===== config.mk =====
export PLATFORM = asap7
export DESIGN_NAME = rate_sequencer
export DESIGN_NICKNAME = d
export VERILOG_FILES = /design/src/rtl/rate_pkg.sv /design/src/rtl/rate_divider.sv /design/src/rtl/rate_sequencer.sv
export SDC_FILE = /design/constraint.sdc
export NUM_CORES = 1
export LEC_CHECK = 0
export CAP_MARGIN = 40
export CORE_MARGIN = 1
export CORE_UTILIZATION = 40
export CORNER = TC
export CTS_CLUSTER_DIAMETER = 20
export DETAILED_ROUTE_END_ITERATION = 6
export DONT_BUFFER_PORTS = 1
export SETUP_SLACK_MARGIN = 10.0
export SLEW_MARGIN = 20
export SYNTH_ARGS = -nofsm -noshare
export SYNTH_HDL_FRONTEND = slang
export SYNTH_SLANG_ARGS = --single-unit

===== constraint.sdc =====
# times in ps, capacitances in fF
create_clock -name CLK_50 -period 850 [get_ports CLK_50]
set_clock_uncertainty 5 [all_clocks]
set_input_delay 170 -clock CLK_50 [delete_from_list [all_inputs] [get_ports CLK_50]]
set_output_delay 170 -clock CLK_50 [all_outputs]
set_load 0.5 [all_outputs]

===== src/rtl/rate_pkg.sv =====
// rtl/rate_pkg.sv - shared types and defaults for the rate sequencer
// Contents: state_e (IDLE/RAMP_UP/RAMP_DN), level_t (3-bit level), LEVEL_MAX_DEFAULT.
package rate_pkg;

  localparam int LEVEL_MAX_DEFAULT = 5;

  typedef logic [2:0] level_t;

  typedef enum logic [1:0] {
    IDLE    = 2'd0,
    RAMP_UP = 2'd1,
    RAMP_DN = 2'd2
  } state_e;

endpackage


===== src/rtl/rate_divider.sv =====
// rtl/rate_divider.sv - programmable tick divider, period DIV_BASE << (LEVEL_MAX - level)
// Ports: clk, reset (sync, active-high), level (0 = stopped),
//        tick (one-cycle pulse per period), square (toggles on each tick, 0 when stopped).
module rate_divider
  import rate_pkg::*;
#(
  parameter int LEVEL_MAX = LEVEL_MAX_DEFAULT,
  parameter int DIV_BASE  = 1562500
) (
  input  logic       clk,
  input  logic       reset,
  input  logic [2:0] level,
  output logic       tick,
  output logic       square
);

  localparam int CW_RAW = $clog2(DIV_BASE << (LEVEL_MAX - 1));
  localparam int CW     = (CW_RAW < 1) ? 1 : CW_RAW;

  logic [CW-1:0] cnt_q, cnt_d;
  logic [CW-1:0] period_m1;
  logic [31:0]   period;
  logic [2:0]    lvl_q;
  logic          sq_q, sq_d;
  logic          lvl_chg;

  always_comb begin
    period    = 32'(DIV_BASE) << (LEVEL_MAX - int'(level));
    period_m1 = CW'(period - 32'd1);
    // A level change restarts the period; the stale count must not produce a tick.
    lvl_chg   = (level != lvl_q);
    tick      = (level != 3'd0) && !lvl_chg && (cnt_q == period_m1);
    cnt_d     = cnt_q + 1'b1;
    sq_d      = sq_q;
    if (level == 3'd0) begin
      cnt_d = '0;
      sq_d  = 1'b0;
    end else if (lvl_chg || tick) begin
      cnt_d = '0;
      sq_d  = sq_q ^ tick;
    end
  end

  always_ff @(posedge clk) begin
    if (reset) begin
      cnt_q <= '0;
      lvl_q <= 3'd0;
      sq_q  <= 1'b0;
    end else begin
      cnt_q <= cnt_d;
      lvl_q <= level;
      sq_q  <= sq_d;
    end
  end

  assign square = sq_q;

endmodule


===== src/rtl/rate_sequencer.sv =====
// rtl/rate_sequencer.sv - button-driven rate level target with dwell-timed ramp and tick divider
// Ports: CLK_50, reset (sync, active-high), up_req/dn_req (debounced button levels),
//        target_lvl, cur_lvl, slow_tick, slow_clk, busy, at_limit.
module rate_sequencer
  import rate_pkg::*;
#(
  parameter int LEVEL_MAX    = LEVEL_MAX_DEFAULT,
  parameter int DIV_BASE     = 1562500,
  parameter int DWELL_CYCLES = 12500000
) (
  input  logic       CLK_50,
  input  logic       reset,
  input  logic       up_req,
  input  logic       dn_req,
  output logic [2:0] target_lvl,
  output logic [2:0] cur_lvl,
  output logic       slow_tick,
  output logic       slow_clk,
  output logic       busy,
  output logic       at_limit
);

  localparam int DW_RAW = $clog2(DWELL_CYCLES);
  localparam int DW     = (DW_RAW < 1) ? 1 : DW_RAW;
  localparam logic [DW-1:0] DWELL_LAST = DW'(DWELL_CYCLES - 1);
  localparam level_t LMAX = level_t'(LEVEL_MAX);

  logic          up_hist_q, dn_hist_q;
  logic          up_det, dn_det;
  level_t        target_q, target_d;
  level_t        cur_q, cur_d;
  state_e        state_q, state_d;
  logic [DW-1:0] dwell_q, dwell_d;
  logic          busy_q, busy_d;
  logic          at_limit_q, at_limit_d;

  always_comb begin
    // Rising edge only, so a held button counts once.
    up_det   = up_req & ~up_hist_q;
    dn_det   = dn_req & ~dn_hist_q;

    target_d = target_q;
    if (up_det && !dn_det && (target_q < LMAX)) begin
      target_d = target_q + 3'd1;
    end else if (dn_det && !up_det && (target_q != 3'd0)) begin
      target_d = target_q - 3'd1;
    end

    state_d = state_q;
    cur_d   = cur_q;
    dwell_d = dwell_q;
    case (state_q)
      IDLE: begin
        if (target_q > cur_q) begin
          state_d = RAMP_UP;
          dwell_d = '0;
        end else if (target_q < cur_q) begin
          state_d = RAMP_DN;
          dwell_d = '0;
        end
      end
      RAMP_UP: begin
        if (cur_q == target_q) begin
          state_d = IDLE;
        end else if (target_q < cur_q) begin
          state_d = RAMP_DN;
          dwell_d = '0;
        end else if (dwell_q == DWELL_LAST) begin
          cur_d   = cur_q + 3'd1;
          dwell_d = '0;
        end else begin
          dwell_d = dwell_q + 1'b1;
        end
      end
      RAMP_DN: begin
        if (cur_q == target_q) begin
          state_d = IDLE;
        end else if (target_q > cur_q) begin
          state_d = RAMP_UP;
          dwell_d = '0;
        end else if (dwell_q == DWELL_LAST) begin
          cur_d   = cur_q - 3'd1;
          dwell_d = '0;
        end else begin
          dwell_d = dwell_q + 1'b1;
        end
      end
      default: begin
        state_d = IDLE;
        dwell_d = '0;
      end
    endcase

    // Derived from next-state values so the flops track state/target with no extra lag.
    busy_d     = (state_d != IDLE);
    at_limit_d = (target_d == 3'd0) || (target_d == LMAX);
  end

  always_ff @(posedge CLK_50) begin
    if (reset) begin
      up_hist_q  <= 1'b0;
      dn_hist_q  <= 1'b0;
      target_q   <= 3'd0;
      cur_q      <= 3'd0;
      state_q    <= IDLE;
      dwell_q    <= '0;
      busy_q     <= 1'b0;
      at_limit_q <= 1'b1;
    end else begin
      up_hist_q  <= up_req;
      dn_hist_q  <= dn_req;
      target_q   <= target_d;
      cur_q      <= cur_d;
      state_q    <= state_d;
      dwell_q    <= dwell_d;
      busy_q     <= busy_d;
      at_limit_q <= at_limit_d;
    end
  end

  assign target_lvl = target_q;
  assign cur_lvl    = cur_q;
  assign busy       = busy_q;
  assign at_limit   = at_limit_q;

  rate_divider #(
    .LEVEL_MAX (LEVEL_MAX),
    .DIV_BASE  (DIV_BASE)
  ) u_div (
    .clk    (CLK_50),
    .reset  (reset),
    .level  (cur_q),
    .tick   (slow_tick),
    .square (slow_clk)
  );

endmodule


==> out/metrics.cfg, run 1 <==
[setup_path]
crit_type=reg2out
cp_max_fo=22
critical-path-max-stage-delay_ps=128
cp_top_family=simple AND/OR/NAND/NOR gates
startpoint=cur_lvl[0]
slowest_stage=DFFHQNx1
cp.required_ps=675
crit_path_end_kind=output port
crit_arrival_ps=552
worst-path-buf-inv=2
cp_cell_sequence=INVx1, NAND2x1, AO221x1, AND5x1, AND4x1, NAND2x1, INVx1
ff2ff_setup_slack_ps=315
crit_path_start_kind=register
r2r_start=cur_lvl[0]

[synthesis]
synth.area.top_cells=DFFHQNx1 (35%), NAND2x1 (6.5%), AND4x1 (6.3%)
syn_nets=432
yosysTopAreaCell=DFFHQNx1
ys_types=31
synth_area_um2=53.9
postSynthAreaPerCell_um2=0.126
ys_ff_latch=65
ys_seq_area_share_pct=35.2
yosysWarnings=1
synth_cells=428
synth_top_area_share_pct=35.2

[timing]
slew_viol_final=0
period_share_pct=85.5
setup_tns_ps=0
tightest_slew_ps=198
fmax_mhz=1380
hold_viol=0
rsz0062_at_grt=false
period_minus_slack_ps=727
slew_headroom_pct=38.3
setup_viol=0

[route]
ant_nets=0
first_pass_iters=3
num_vias=3623
wl_um=929
dr.first_iter.drc_count=126
drcViolationCount=0
avgViaCountPerCell=7.20
wire_per_inst_um=1.85

[grt]
track_usage_pct=6.55
grt_pass1_wl_mm=1.51
grt_pass1_vias=3274
gr-total-overflow=0
grt_max_degree=29

[clocking]
cts_tree=done
clock_latency_ps=64
cts_sinks=65
cts_setup_buffers=0
cts_made_buffers=9
htreeDepth=3
hold_buffers=0
clk_path_buf_depth=2
clockRootBuffer=BUFx4
clk_pin_slew_worst_paths_ps=23
post_cts_resized=0

[final_layout]
diodes=0
layout-drive-gt1-share_pct=22.4
area_delta_synth_final_pct=5.22
layout.nets=418
fin_area_um2=56.7
final_common_cell=DFFHQNx1
final_cell_mix=DFFHQNx1 (65), NAND2x1 (40), AND4x1 (33), OR3x1 (33), INVx1 (29)

[pwr]
powerDensity_nw_per_um2=3170
ir_drop_mv=1.22
leakage_nw=51.8

[die]
start_util_pct=41.1
die_w_um=13.6
placeableCoreArea_um2=131
dieArea_um2=185
io_pins=14
rows=42
die_h_um=13.6

[worst_hold_path]
min_path_type=reg2reg
min-delay-start=dwell_q[21]

[run_status]
status=completed

[placement]
dpl.hpwl_um=658
routabilityCongestion=0.526
dpl_cell_area_um2=54.5
portBuffers=0

[run]
cap_violations=0

-- per-stage QoR --
step,setup WS (ps),instances,hold slack (ps),util [%],power [W]
after CTS,121,503,62.0,43.3,0.000181
after global placement,200,487,60.9,41.6,0.000103
after detailed placement,194,487,62.0,41.6,0.000103
after global routing,93.1,503,65.4,43.3,0.000184
after floorplan,349,428,59.1,-,0.000103
final,123,503,61.5,43.3,0.000180
-- logic make-up after synthesis --
kind of cell,synth area share (%)
AOI/OAI and AO/OA,14.9
xor gates and xnor gates,7.47
buffers and inverters,5.90
DFF,35.2
and+or+nand+nor,36.5
-- routing by layer --
metal / wire length [µm] / up-vias / global-route usage, % / share of wire [%]
M6: 0 / 0 / 0 / 0
M3: 430 / 124 / 12.1 / 46
M5: 32 / 0 / 3.10 / 3.4
M4: 53 / 23 / 1.91 / 5.7
M1: - / 1464 / - / -
M7: 0 / - / 0 / 0
M2: 413 / 2012 / 15.1 / 44
-- power by group --
group	leakage, nW	switching, W	internal [W]
sequential	14.2	0.00000125	0.0000912
clock	2.90	0.0000336	0.0000467
combinational	34.6	0.00000377	0.00000300
-- flip-flops by register name, indices dropped and copies added, names as in the netlist --
signal / count
u_div.cnt_q: 25
dwell_q: 24
cur_lvl: 3
target_lvl: 3
u_div.lvl_q: 3
state_q: 2
at_limit: 1
busy: 1
dn_hist_q: 1
u_div.square: 1
up_hist_q: 1
-- final cells by class --
class / instances / area (µm²)
clock buffer: 15 / 2.07
clock inverter: 1 / 0.117
fill: 644 / 74.4
inverter: 29 / 1.27
multi-input combinational: 308 / 31.7
sequential: 65 / 19.0
tap: 84 / 2.45
timing repair buffer: 1 / 0.0875
-- path summary, 6_finish.rpt --
kind	to	depth (start not counted)
worst max-delay path	slow_tick	7
worst min-delay path	dwell_q[21]	2
worst max register to register	u_div.cnt_q[7]	7
worst min register to register	dwell_q[21]	2
-- cell usage after synthesis --
library cell,n
OA222x2,1
BUFx2,25
OR5x1,5
AND3x1,24
XOR2x2,9
INVx1,29
BUFx3,1
OR2x2,26
OAI22x1,3
XNOR2x2,15
OA211x2,7
NOR2x1,26
AO21x1,20
AOI22x1,1
AND4x1,33
OAI21x1,18
AOI21x1,4
XNOR2x1,1
OR3x1,33
AOI221x1,1
DFFHQNx1,65
NAND2x1,40
OA21x2,4
OR4x1,8
NOR3x1,1
AO22x1,2
AO221x1,4
NAND3x1,1
AOI211x1,4
AND2x2,15
AND5x1,2
-- worst reg2reg max path, delay by kind of cell (launching register included) --
family          cells  stage delay [ps]
compound gates      3               90
simple gates        3              206
flops               1              128
buf+inv             1               93
Power figures use the tool's default switching activity.
==> run 2: changes to the inputs <==
ABC_AREA = 1   (was default)
CTS_CLUSTER_SIZE = 14   (was default)
==> run 2 against run 1 <==
  * Design area grew 37%
  * Register-to-register slack lost 12 ps
  * Die area increased by 32%
  * Flip-flop and latch count stayed put
  * Hold slack better by 7.1 ps
  * Critical endpoint unchanged
==> out/metrics.cfg, run 2 <==
[run_status]
status=completed

[setup_path]
cp_max_fo=14  ; -36%
crit_arrival_ps=428  ; -124 ps
r2r_start=cur_lvl[2]
crit_path_end_kind=output port
worstRegToRegCells=10  ; +3
cp.required_ps=675  ; about the same
r2r_end=u_div.cnt_q[15]
crit_path_start_kind=register
ff2ff_setup_slack_ps=303  ; -12 ps
crit_type=reg2out

[timing]
rsz0062_at_grt=false
slew_headroom_pct=37.1  ; -1.2 points
hold_viol=0  ; unchanged
fmax_mhz=1660  ; +21%
setup_viol=0  ; unchanged
slew_viol_final=0  ; unchanged
period_minus_slack_ps=603  ; -124 ps
setup_tns_ps=0  ; unchanged
period_share_pct=70.9  ; -15 points
tightest_slew_ps=201  ; +3.82 ps
worst_slack_ps=247  ; +124 ps

[synthesis]
ys_top_cells_by_count=NOR2x1 (85), INVx1 (82), NAND2x1 (76)
synth_top_area_share_pct=25.5  ; -9.7 points
synth_fa_ha_area_share_pct=0  ; unchanged
synth_area_um2=74.3  ; +38%
ys_types=34  ; +9.7%
yosysWarnings=1  ; unchanged
synth_comb_area_leader=simple AND/OR/NAND/NOR gates
postSynthAreaPerCell_um2=0.123  ; -2.4%
yosysMostFrequentCell=NOR2x1
synth_cells=605  ; +41%
yosysTopAreaCell=DFFHQNx1
synth_compound_area_share_pct=13.0  ; -2.0 points
yosys.area_share.simple_pct=42.0  ; +5.4 points
synth-xor-area-share_pct=11.3  ; +3.8 points
synth.area.top_cells=DFFHQNx1 (26%), NOR2x1 (10%), NAND2x1 (8.9%)
ys_ff_latch=65  ; unchanged
synthFlopType=DFFHQNx1
synthArstFlopShare_pct=0  ; unchanged
syn_nets=609  ; +41%
ys_seq_area_share_pct=25.5  ; -9.7 points

[worst_hold_path]
min-delay-start=u_div.square
min_path_type=reg2reg
hold_depth=2  ; unchanged
hold-path-endpoint=u_div.square

[pwr]
leakage_nw=67.8  ; +31%
p_int_w=0.000144  ; +2.5%
netSwitchingPower_w=0.0000469  ; +22%
switching_share_pct=24.5  ; +3.0 points
pwr-share-seq_pct=48.1  ; -3.4 points
p_clk_share_pct=46.3  ; +1.6 points
p_comb_share_pct=5.6  ; +1.8 points
ir_drop_mv=0.752  ; -38%
power_w=0.000191  ; +6.6%
powerDensity_nw_per_um2=2470  ; -22%

[grt]
grt_max_degree=20  ; -31%
grt_pass1_wl_mm=2.17  ; +44%
grt_pass1_vias=4444  ; +36%
track_usage_pct=6.98  ; +0.43 points
gr-total-overflow=0  ; unchanged

[placement]
dpl_cell_area_um2=75.2  ; +38%
routabilityCongestion=0.542  ; +3.1%
dp_slack_ps=309  ; +114 ps
dpl.hpwl_mm=1.05  ; +60%
portBuffers=0  ; unchanged

[clocking]
cts_setup_buffers=0  ; unchanged
cts_sinks=65  ; unchanged
cts_made_buffers=9  ; unchanged
clk_path_buf_depth=2  ; unchanged
clockRootBuffer=BUFx4
clk_pin_slew_worst_paths_ps=24  ; about the same
cts_tree=done
clock_latency_ps=67  ; +3 ps
post_cts_resized=0  ; unchanged
hold_buffers=0  ; unchanged
htreeDepth=3  ; unchanged

[final_layout]
multi_input_area_um2=49.2  ; +55%
final_cell_mix=NOR2x1 (85), INVx1 (82), NAND2x1 (76)
diodes=0  ; unchanged
reg.largest.list=u_div.cnt_q x25, dwell_q x24
area_delta_synth_final_pct=4.35
largest_register_ffs=25  ; unchanged
layout.nets=606  ; +45%
utilization_pct=42.4  ; -0.87 points
final_common_cell=NOR2x1
layout-drive-gt1-share_pct=20.1  ; -2.3 points
final-seq-area_um2=19.0  ; unchanged
fillers=893  ; +39%
fin_area_um2=77.6  ; +37%
regMostFlops=u_div.cnt_q

[route]
num_vias=4475  ; +24%
dr.first_iter.drc_count=72  ; -43%
avgViaCountPerCell=6.33  ; -12%
ant_nets=0  ; unchanged
wire_per_inst_um=1.88  ; +1.7%
first_pass_iters=3  ; unchanged
drcViolationCount=0  ; unchanged
wl_mm=1.33  ; +43%

[run]
cap_violations=0  ; unchanged

[die]
dieArea_um2=244  ; +32%
die_w_um=15.6  ; +15%
die_h_um=15.6  ; +15%
placeableCoreArea_um2=183  ; +40%
start_util_pct=40.6  ; -0.49 points
io_pins=14  ; unchanged
rows=50  ; +19%

-- run 2: changes by cell type in the layout (fill, tap and decap cells not counted), sizes merged, moves of 24 or more --
cell and delta:
OR2 -24, XOR2 +35, AOI21 +27, AND4 -30, NAND2 +43, NOR2 +77
INV +61, NAND3 +30
-- run 2: power by group through the flow --
| stage | clock network, W | registers [W] | logic [W] |
|---|---|---|---|
| floorplan | 0 | 0.0000958 | 0.0000108 |
| global placement | 0 | 0.0000959 | 0.0000108 |
| detailed placement | 0 | 0.0000959 | 0.0000109 |
| CTS | 0.0000899 | 0.0000920 | 0.0000109 |
| global route | 0.0000922 | 0.0000921 | 0.0000114 |
| finish | 0.0000886 | 0.0000920 | 0.0000108 |
-- run 2: cells by family (layout without fill, tap and decap cells) --
| logic type | count (synthesis) | after routing |
|---|---|---|
| AO/OA/AOI/OAI | 84 | 84 |
| XOR/XNOR | 52 | 52 |
| buffers and inverters | 103 | 105 |
| flip-flops | 65 | 65 |
| AND/OR/NAND/NOR | 301 | 301 |
-- run 2: worst max path at each step --
stage                           from         endpoint  slack (ps)  cells past startpoint
final                     cur_lvl[2]        slow_tick         247                      9
after global routing      cur_lvl[2]        slow_tick         225                      9
after CTS                 cur_lvl[2]        slow_tick         244                      9
after detailed placement  cur_lvl[2]  u_div.cnt_q[15]         309                     11
after global placement    cur_lvl[2]  u_div.cnt_q[15]         315                     11
after floorplan           cur_lvl[1]        slow_tick         413                      8
-- run 2: layout make-up --
cell class	instances	share of cell area, %
flip-flops and latches	65	24.4
clock buffers	13	2.67
clock inverters	3	0.376
well taps	100	3.76
repair buffers	1	0.113
multi-input cells	437	63.5
inverters	88	5.17
-- run 2: critical path, cell delays in order, from the launching register on --
cell	delay (ps)
DFFHQNx1	134
INVx5	39
NAND2x2	29
NOR2x1	34
XOR2x2	47
NOR2x1	11
NAND2x1	19
NOR2x2	16
NAND2x2	16
NOR2x1	13
-- run 2: layer usage --
metal / GRT usage, % / vias to the layer above / wire length (µm) / share of wire (%)
M2: 14.5 / 2447 / 525 / 40
M3: 15.1 / 100 / 708 / 53
M4: 1.92 / 30 / 54 / 4.1
M1: - / 1898 / - / -
M5: 2.13 / 0 / 39 / 2.9
M6: 0 / 0 / 0 / 0
M7: 0 / - / 0 / 0
-- run 2: through the flow --
step | cells | hold WS (ps)
after floorplan | 605 | 65.2
after global placement | 691 | 68.0
after detailed placement | 691 | 69.6
after CTS | 707 | 69.6
after global routing | 707 | 71.8
final | 707 | 68.6
==> run 3: changes to the inputs <==
clock period = 490 ps   (was 850 ps; I/O delays follow)
==> run 3 against run 2 <==
  * Die area did not move
  * Routed wire length shrank 1.6%
  * Sequential power up 74%
  * Design area is 1.5% higher
  * Register-to-register slack lost 220 ps
  * Hold slack worse by 51 ps
==> out/metrics.cfg, run 3 (synthesis gave the netlist of run 2 again) <==
[run_status]
status=completed

[setup_path]
crit_path_start_kind=register
crit_path_end_kind=output port
crit_arrival_ps=357  ; -71 ps
crit_type=reg2out
cp_max_fo=11  ; -3
cp.required_ps=387  ; -288 ps

[route]
first_pass_iters=3  ; unchanged
drcViolationCount=0  ; unchanged
ant_nets=0  ; unchanged
num_vias=4657  ; +4.1%
avgViaCountPerCell=6.49  ; +2.5%
wire_per_inst_um=1.82  ; -3.1%
wl_mm=1.31  ; -1.6%
dr.first_iter.drc_count=98  ; +36%

[grt]
grt_max_degree=20  ; unchanged
track_usage_pct=6.81  ; -0.17 points
grt_pass1_wl_mm=2.13  ; -1.9%
gr-total-overflow=0  ; unchanged
grt_pass1_vias=4352  ; -2.1%

[pwr]
ir_drop_mv=1.77  ; +140%
powerDensity_nw_per_um2=4200  ; +70%
leakage_nw=70.3  ; +3.7%

[timing]
slew_headroom_pct=64.5  ; +27 points
setup_viol=0  ; unchanged
slew_viol_final=0  ; unchanged
fmax_mhz=2170
hold_viol=0  ; unchanged
period_minus_slack_ps=460
period_share_pct=93.9
whs_ps=17.2  ; -51.4 ps
rsz0062_at_grt=false
tightest_slew_ps=113  ; -87.9 ps
setup_tns_ps=0  ; unchanged

[die]
placeableCoreArea_um2=183  ; unchanged
die_h_um=15.6  ; unchanged
start_util_pct=40.6  ; unchanged
dieArea_um2=244  ; unchanged
rows=50  ; unchanged
die_w_um=15.6  ; unchanged
io_pins=14  ; unchanged

[final_layout]
layout.nets=617  ; +1.8%
area_delta_synth_final_pct=5.88
layout-drive-gt1-share_pct=21.7  ; +1.6 points
final_cell_mix=NOR2x1 (85), INVx1 (82), NAND2x1 (76)
largest_register_ffs=25  ; unchanged
regMostFlops=u_div.cnt_q
diodes=0  ; unchanged
reg.largest.list=u_div.cnt_q x25, dwell_q x24
final_common_cell=NOR2x1

[clocking]
clockRootBuffer=BUFx4
clk_path_buf_depth=2  ; unchanged
cts_tree=done
cts_made_buffers=9  ; unchanged
cts_sinks=65  ; unchanged
clk_pin_slew_worst_paths_ps=23  ; about the same
clock_latency_ps=65  ; -2 ps
htreeDepth=3  ; unchanged

[placement]
portBuffers=0  ; unchanged
routabilityCongestion=0.535  ; -1.3%
dpl.hpwl_mm=1.05  ; about the same

[run]
cap_violations=0  ; unchanged

[worst_hold_path]
min_path_type=in2reg

run 3: routing by layer:
layer  vias up  track usage (%)  wire length, µm
M4          28             2.16               80
M3         152             14.3              690
M7           -                0                0
M2        2560             15.0              510
M5           0             1.47               26
M1        1917                -                -
M6           0                0                0
run 3: where the power goes:
group	internal, W	switching, W	total, W	leakage (nW)
clock	0.0000874	0.0000642	0.000152	3.24
combinational	0.00000527	0.0000136	0.0000189	52.7
sequential	0.000158	0.00000148	0.000160	14.4
run 3: stage by stage:
stage               cells  total power (W)  setup slack, ps  util (%)  instance area, µm²
floorplan             605         0.000185              125         -                74.3
global placement      697         0.000185             67.5      41.4                75.7
detailed placement    697         0.000185             60.2      41.4                75.7
CTS                   713         0.000333             10.0      42.7                78.1
global route          718         0.000339             12.6      43.0                78.7
finish                718         0.000330             29.9      43.0                78.7
run 3: layout make-up:
| type | count | area [µm²] |
|---|---|---|
| Clock buffer | 13 | 2.07 |
| Clock inverter | 3 | 0.292 |
| Fill cell | 929 | 104 |
| Inverter | 88 | 4.01 |
| Multi-Input combinational cell | 438 | 49.4 |
| Sequential cell | 65 | 19.0 |
| Tap cell | 100 | 2.92 |
| Timing Repair Buffer | 11 | 1.02 |
run 3: critical path: stages (launching register included):
cell and delay (ps):
DFFHQNx2 78, BUFx6f 36, NAND2x2 20, INVx1 20
NAND2x2 23, NAND2x1 25, XOR2x1 30, AND3x1 24
NAND2x2 19, NOR2x1 15
run 3: final timing paths:
kind	start	to	slack, ps	cells past startpoint
setup / recovery	cur_lvl[2]	slow_tick	30	9
hold / removal	reset	cur_lvl[0]	17	1
setup reg to reg	cur_lvl[0]	dwell_q[12]	80	10
hold reg to reg	u_div.square	u_div.square	69	2
run 3: what timing repair did:
action / in CTS / in global routing
hold buffers: 0 / 0
endpoints found under the hold margin: 0 / 0
pin swaps: 1 / 1
endpoints found under the setup margin: 1 / 1
gates cloned: 0 / 1
gates resized for setup: 2 / 2
setup buffers: 0 / 4
